`config.mk`:
```
export PLATFORM = asap7
export DESIGN_NAME = regfile_mp
export DESIGN_NICKNAME = d
export VERILOG_FILES = /design/src/rtl/regfile_mp.sv
export SDC_FILE = /design/constraint.sdc
export NUM_CORES = 2
export LEC_CHECK = 0
export BUFFER_PORTS_ARGS = -buffer_cell BUFx3_ASAP7_75t_R
export CELL_PAD_IN_SITES_DETAIL_PLACEMENT = 0
export CELL_PAD_IN_SITES_GLOBAL_PLACEMENT = 1
export CORE_MARGIN = 1.2
export CORE_UTILIZATION = 55
export CORNER = TC
export CTS_BUF_LIST = BUFx16f_ASAP7_75t_R
export DETAILED_ROUTE_END_ITERATION = 6
export GPL_ROUTABILITY_DRIVEN = 0
export PLACE_DENSITY = 0.94
export SETUP_SLACK_MARGIN = 20.0
export SYNTH_ARGS = -nofsm -noshare
export SYNTH_HDL_FRONTEND = slang
export SYNTH_SLANG_ARGS = --single-unit
```
`constraint.sdc`:
```
# times in ps, capacitances in fF
create_clock -name clk -period 946 [get_ports clk]
set_input_delay 94.6 -clock clk [delete_from_list [all_inputs] [get_ports clk]]
set_output_delay 94.6 -clock clk [all_outputs]
set_load 10 [all_outputs]
```
`src/rtl/regfile_mp.sv`:
```
// Multi-port flop register file: NRD combinational read ports, two write
// ports (A = ALU writeback, B = load writeback), write-to-read forwarding,
// x0 hardwired to zero, and a one-entry-per-cycle clear sweep engine.
//
// Handshake: there is no valid/ready pair here. busy acts as a stall
// indication toward producers: while busy=1 every write is discarded and
// every read returns zero; the producer must hold its writeback until
// busy=0. A write is accepted exactly at a rising edge where busy=0 and its
// enable is high.
module regfile_mp #(
    parameter int XLEN = 32,
    parameter int NREG = 32,
    parameter int NRD  = 2,
    localparam int AW  = $clog2(NREG)
) (
    input  logic                clk,
    input  logic                resetb,
    input  logic                clr_req,
    output logic                busy,
    input  logic [NRD*AW-1:0]   a_rs,
    output logic [NRD*XLEN-1:0] d_rs,
    input  logic [AW-1:0]       a_rda,
    input  logic [XLEN-1:0]     d_rda,
    input  logic                we_rda,
    input  logic [AW-1:0]       a_rdb,
    input  logic [XLEN-1:0]     d_rdb,
    input  logic                we_rdb,
    output logic                dbg_state
);

    typedef enum logic [0:0] {
        CLEAR = 1'b0,
        READY = 1'b1
    } state_t;

    localparam logic [AW-1:0] LAST_IDX = AW'(NREG - 1);
    localparam logic [AW-1:0] ONE_IDX  = AW'(1);
    localparam logic [AW-1:0] ZERO_IDX = '0;

    state_t          state_q, state_d;
    logic [AW-1:0]   ptr_q, ptr_d;
    logic [XLEN-1:0] data_q [NREG];
    logic [XLEN-1:0] data_d [NREG];

    logic wr_a_ok;
    logic wr_b_ok;

    assign busy      = (state_q == CLEAR);
    assign dbg_state = state_q;
    assign wr_a_ok   = we_rda && (a_rda != ZERO_IDX);
    assign wr_b_ok   = we_rdb && (a_rdb != ZERO_IDX);

    // Control state and sweep pointer; reset restarts the sweep from entry 0.
    always_ff @(posedge clk or negedge resetb) begin
        if (!resetb) begin
            state_q <= CLEAR;
            ptr_q   <= ZERO_IDX;
        end else begin
            state_q <= state_d;
            ptr_q   <= ptr_d;
        end
    end

    // Next-state logic: sweep advances one entry per cycle, READY waits for clr_req.
    always_comb begin
        state_d = state_q;
        ptr_d   = ptr_q;
        case (state_q)
            CLEAR: begin
                ptr_d = ptr_q + ONE_IDX;
                if (ptr_q == LAST_IDX) begin
                    state_d = READY;
                end
            end
            READY: begin
                if (clr_req) begin
                    state_d = CLEAR;
                    ptr_d   = ZERO_IDX;
                end
            end
            default: begin
                state_d = CLEAR;
                ptr_d   = ZERO_IDX;
            end
        endcase
    end

    // Array next value: sweep zeroes one entry, otherwise A then B (B wins on a tie).
    always_comb begin
        data_d = data_q;
        if (state_q == CLEAR) begin
            data_d[ptr_q] = '0;
        end else begin
            if (wr_a_ok) begin
                data_d[a_rda] = d_rda;
            end
            if (wr_b_ok) begin
                data_d[a_rdb] = d_rdb;
            end
        end
    end

    // Storage array is not reset by the flop reset; the sweep clears it.
    always_ff @(posedge clk) begin
        data_q <= data_d;
    end

    for (genvar k = 0; k < NRD; k++) begin : g_rd
        logic [AW-1:0]   addr;
        logic [XLEN-1:0] rdata;

        assign addr = a_rs[k*AW +: AW];
        assign d_rs[k*XLEN +: XLEN] = rdata;

        // Read mux: zero during sweep or for x0, then forward B, then A, then array.
        always_comb begin
            rdata = '0;
            if (busy || (addr == ZERO_IDX)) begin
                rdata = '0;
            end else if (wr_b_ok && (a_rdb == addr)) begin
                rdata = d_rdb;
            end else if (wr_a_ok && (a_rda == addr)) begin
                rdata = d_rda;
            end else begin
                rdata = data_q[addr];
            end
        end
    end

endmodule
```
==> impl_results.md <==
- Outcome: finished, violations left
- Failing checks: slew limit
- CTS Sinks: 1030
- Top layer in use: M7
- Synthesized-area fraction occupied by adder cells: 0%
- M4 WL: 10.61 mm
- PD cells: 5160 mW/mm²
- Worst-skew pair later-pin latency: 99 ps
- Die ar.: 0.002171 mm²
- Most frequent cells in the layout: DFFHQNx1, OA211x2, AO21x1
- Clk root buf: BUFx16f
- Critical path type: in2out
- Max FO, Critical Path: 62
- Ys Warns: 1
- Final TNS setup: 0 ps
- Register area share after synthesis: 28.01%
- Post-synthesis instance total: 8896
- Clk_skew: 9.710 ps
- Top FF cell, synth: DFFHQNx1
- Element type at the critical path start: input port
- Die W: 46.59 µm
- Worst EP arrival: 675 ps
- Row Count: 163
- Register bit total from synthesis: 1030
- Leakage: 0.9506 µW
- Initial core utilization: 55.32%
- Clock Tree Buf Depth: 3
- DRC Markers: 0
- CTS H-Tree Depth: 2
- HPWL Detailed: 28.16 mm
- Reg area: 300.9 µm²
- Multi-input gate area: 656.9 µm²
- CTS tree: built
- Final nets: 8296
- Commonest non-fill, non-tap cell in the layout: DFFHQNx1
- DR vias: 100409
- R2R cell count: 5
- I/O pin cnt: 155
- Post-DR wirelength/cell: 5.166 µm
- Largest net degree at the start of global routing: 142
- RSZ-0062 raised after global routing: false
- Main combinational cell family by area after synthesis: compound AO/OA/AOI/OAI gates
- Pre-Repair DR Iteration Count: 5
- Layout area overhead: -1.096%
- Port Buffer Count: 154
- Die Height: 46.59 µm
- Max-Cap Viols: 0
- First-pass GRT wire length: 59.35 mm
- Worst IR drop on VDD: 2461 µV
- M2 Wirelength: 10.22 mm
- Top cells by area, synth: DFFHQNx1, OA211x2, AO21x1
- DRT Wirelength: 44.75 mm
- Worst Path Required: 851 ps
- Simple-gate share of the synthesized area: 16.39%
- Asr flop ratio synth: 0.5825%
- Yosys top cell area share: 27.80%
- Core Region: 0.001942 mm²
- Tot Pwr: 5482 µW
- Post-route ant nets: 0
- Reg clk slew, reported paths: 16 ps
- Cts bufs inserted: 58
- Vias/cell: 11.59
- Number of global-route vias before repair: 82795
- Maximum clock frequency: 1299 MHz
- Final slew viol count: 207
- Final period util: 81.35%
- Iter 0 DRT Violations: 3574
- Fin crit period: 769.6 ps
- Max-Slew Margin vs Limit: -26.26%
- XOR/XNOR share of the synthesized area: 0.2986%
- GRT Overall Usage: 23.39%
- Area leader, netlist: DFFHQNx1
- Min-Delay Path Class: in2async
- Worst Tran Pin Value: 404.0 ps
- Final Hold Viols: 0
- Fill cell count: 9793
- Share of layout cells above drive strength 1: 27.23%
- M3 Routed Length: 19.02 mm
- Post-synth cell types: 43
- Post-Syn Area: 0.001074 mm²
- Worst Setup End Kind: output pin
- Ant diodes: 0
- Avg Cell Area, Syn: 0.1208 µm²
- Compound-Gate Fraction of Synth Area: 44.46%
- Final count of negative-setup-slack endpoints: 0
- Grt ovf: 0
-- worst max-delay path, stage by stage --
cell and delay (ps):
BUFx12 21, INVx4 91, BUFx10 68, OA211x2 78
OA21x2 27, OR4x1 56, OA211x2 49, AO221x1 35
BUFx3 31
-- cells by family after synthesis --
family,after synthesis
other,1
XOR/XNOR,20
AO/OA/AOI/OAI,4027
buffers and inverters,1834
AND/OR/NAND/NOR,1984
flip-flops,1030
-- sequential cells by signal (all words and copies together), names as in the netlist --
signal / flops
data_q: 1024
ptr_q: 5
dbg_state: 1
-- power by group --
group	leakage (µW)	total, µW	internal, µW	switching (µW)
Sequential	0.228	2340	1950	392
Clock	0.0368	1020	494	523
Combinational	0.685	2120	988	1130
-- per-layer routing --
layer  up-vias  global-route usage [%]
M6          39                  0.9667
M3       14359                   42.84
M1       31255                       -
M5         255                   13.03
M7           -                  0.9089
M4        2828                   16.34
M2       51673                   43.00
-- stage by stage --
step           hold WS [ps]  util (%)  worst slack [ps]  cells  instance area (µm²)
6_report              18.94     54.72             176.4   8663                 1062
5_1_grt               16.13     54.72             188.1   8663                 1062
2_1_floorplan         50.71         -             478.2   8901                 1074
3_3_place_gp          52.04     53.31             238.2   8545                 1035
3_5_place_dp          52.49     53.33             225.5   8547                 1036
4_1_cts               6.624     54.61             220.6   8658                 1060
-- worst paths after layout --
path / end / slack (ps) / start
worst min-delay path: dbg_state / 19 / resetb
min in group clk: dbg_state / 21 / clr_req
worst max-delay path: d_rs[15] / 176 / a_rs[0]
max in group asynchronous: ptr_q[0] / 906 / resetb
worst min register to register: data_q[861] / 52 / data_q[861]
worst max register to register: data_q[751] / 400 / dbg_state
-- synthesized netlist by cell type (6+ instances only) --
cell type    number
AND3x1          144
AO21x1          909
AO221x1         245
AO222x2          48
BUFx4f           12
OA211x2         943
XNOR2x2          20
AOI211x1         29
OA33x2           31
OR5x1            10
NOR2x1          384
AND2x2          255
AOI21x1          50
DFFASRHQNx1       6
OAI21x1          50
NAND2x1         906
OA21x2          356
AO32x1          216
OR2x2           115
OR3x1            68
BUFx2           938
AND4x1            9
AO22x2            8
BUFx3           139
OAI22x1         330
AOI22x1         360
DFFHQNx1       1024
OR4x1            74
INVx1           727
BUFx6f           11
AO22x1          449
-- area by class of cell --
cell class	instances	share of cell area, %
clock buffers	66	1.993
clock inverters	42	0.3129
inverters	731	3.031
multi-input cells	6031	61.83
flip-flops and latches	1030	28.32
well taps	408	1.120
tie cells	6	0.02470
repair buffers	349	3.364
-- timing repair --
action                                 in CTS  in global routing
setup buffers                               0                  0
setup endpoints to repair                   0                  0
endpoints found under the hold margin       7                  0
hold buffers                                3                  0
resized for setup                           0                  0
Note: power is estimated with default switching activity, not from simulation.
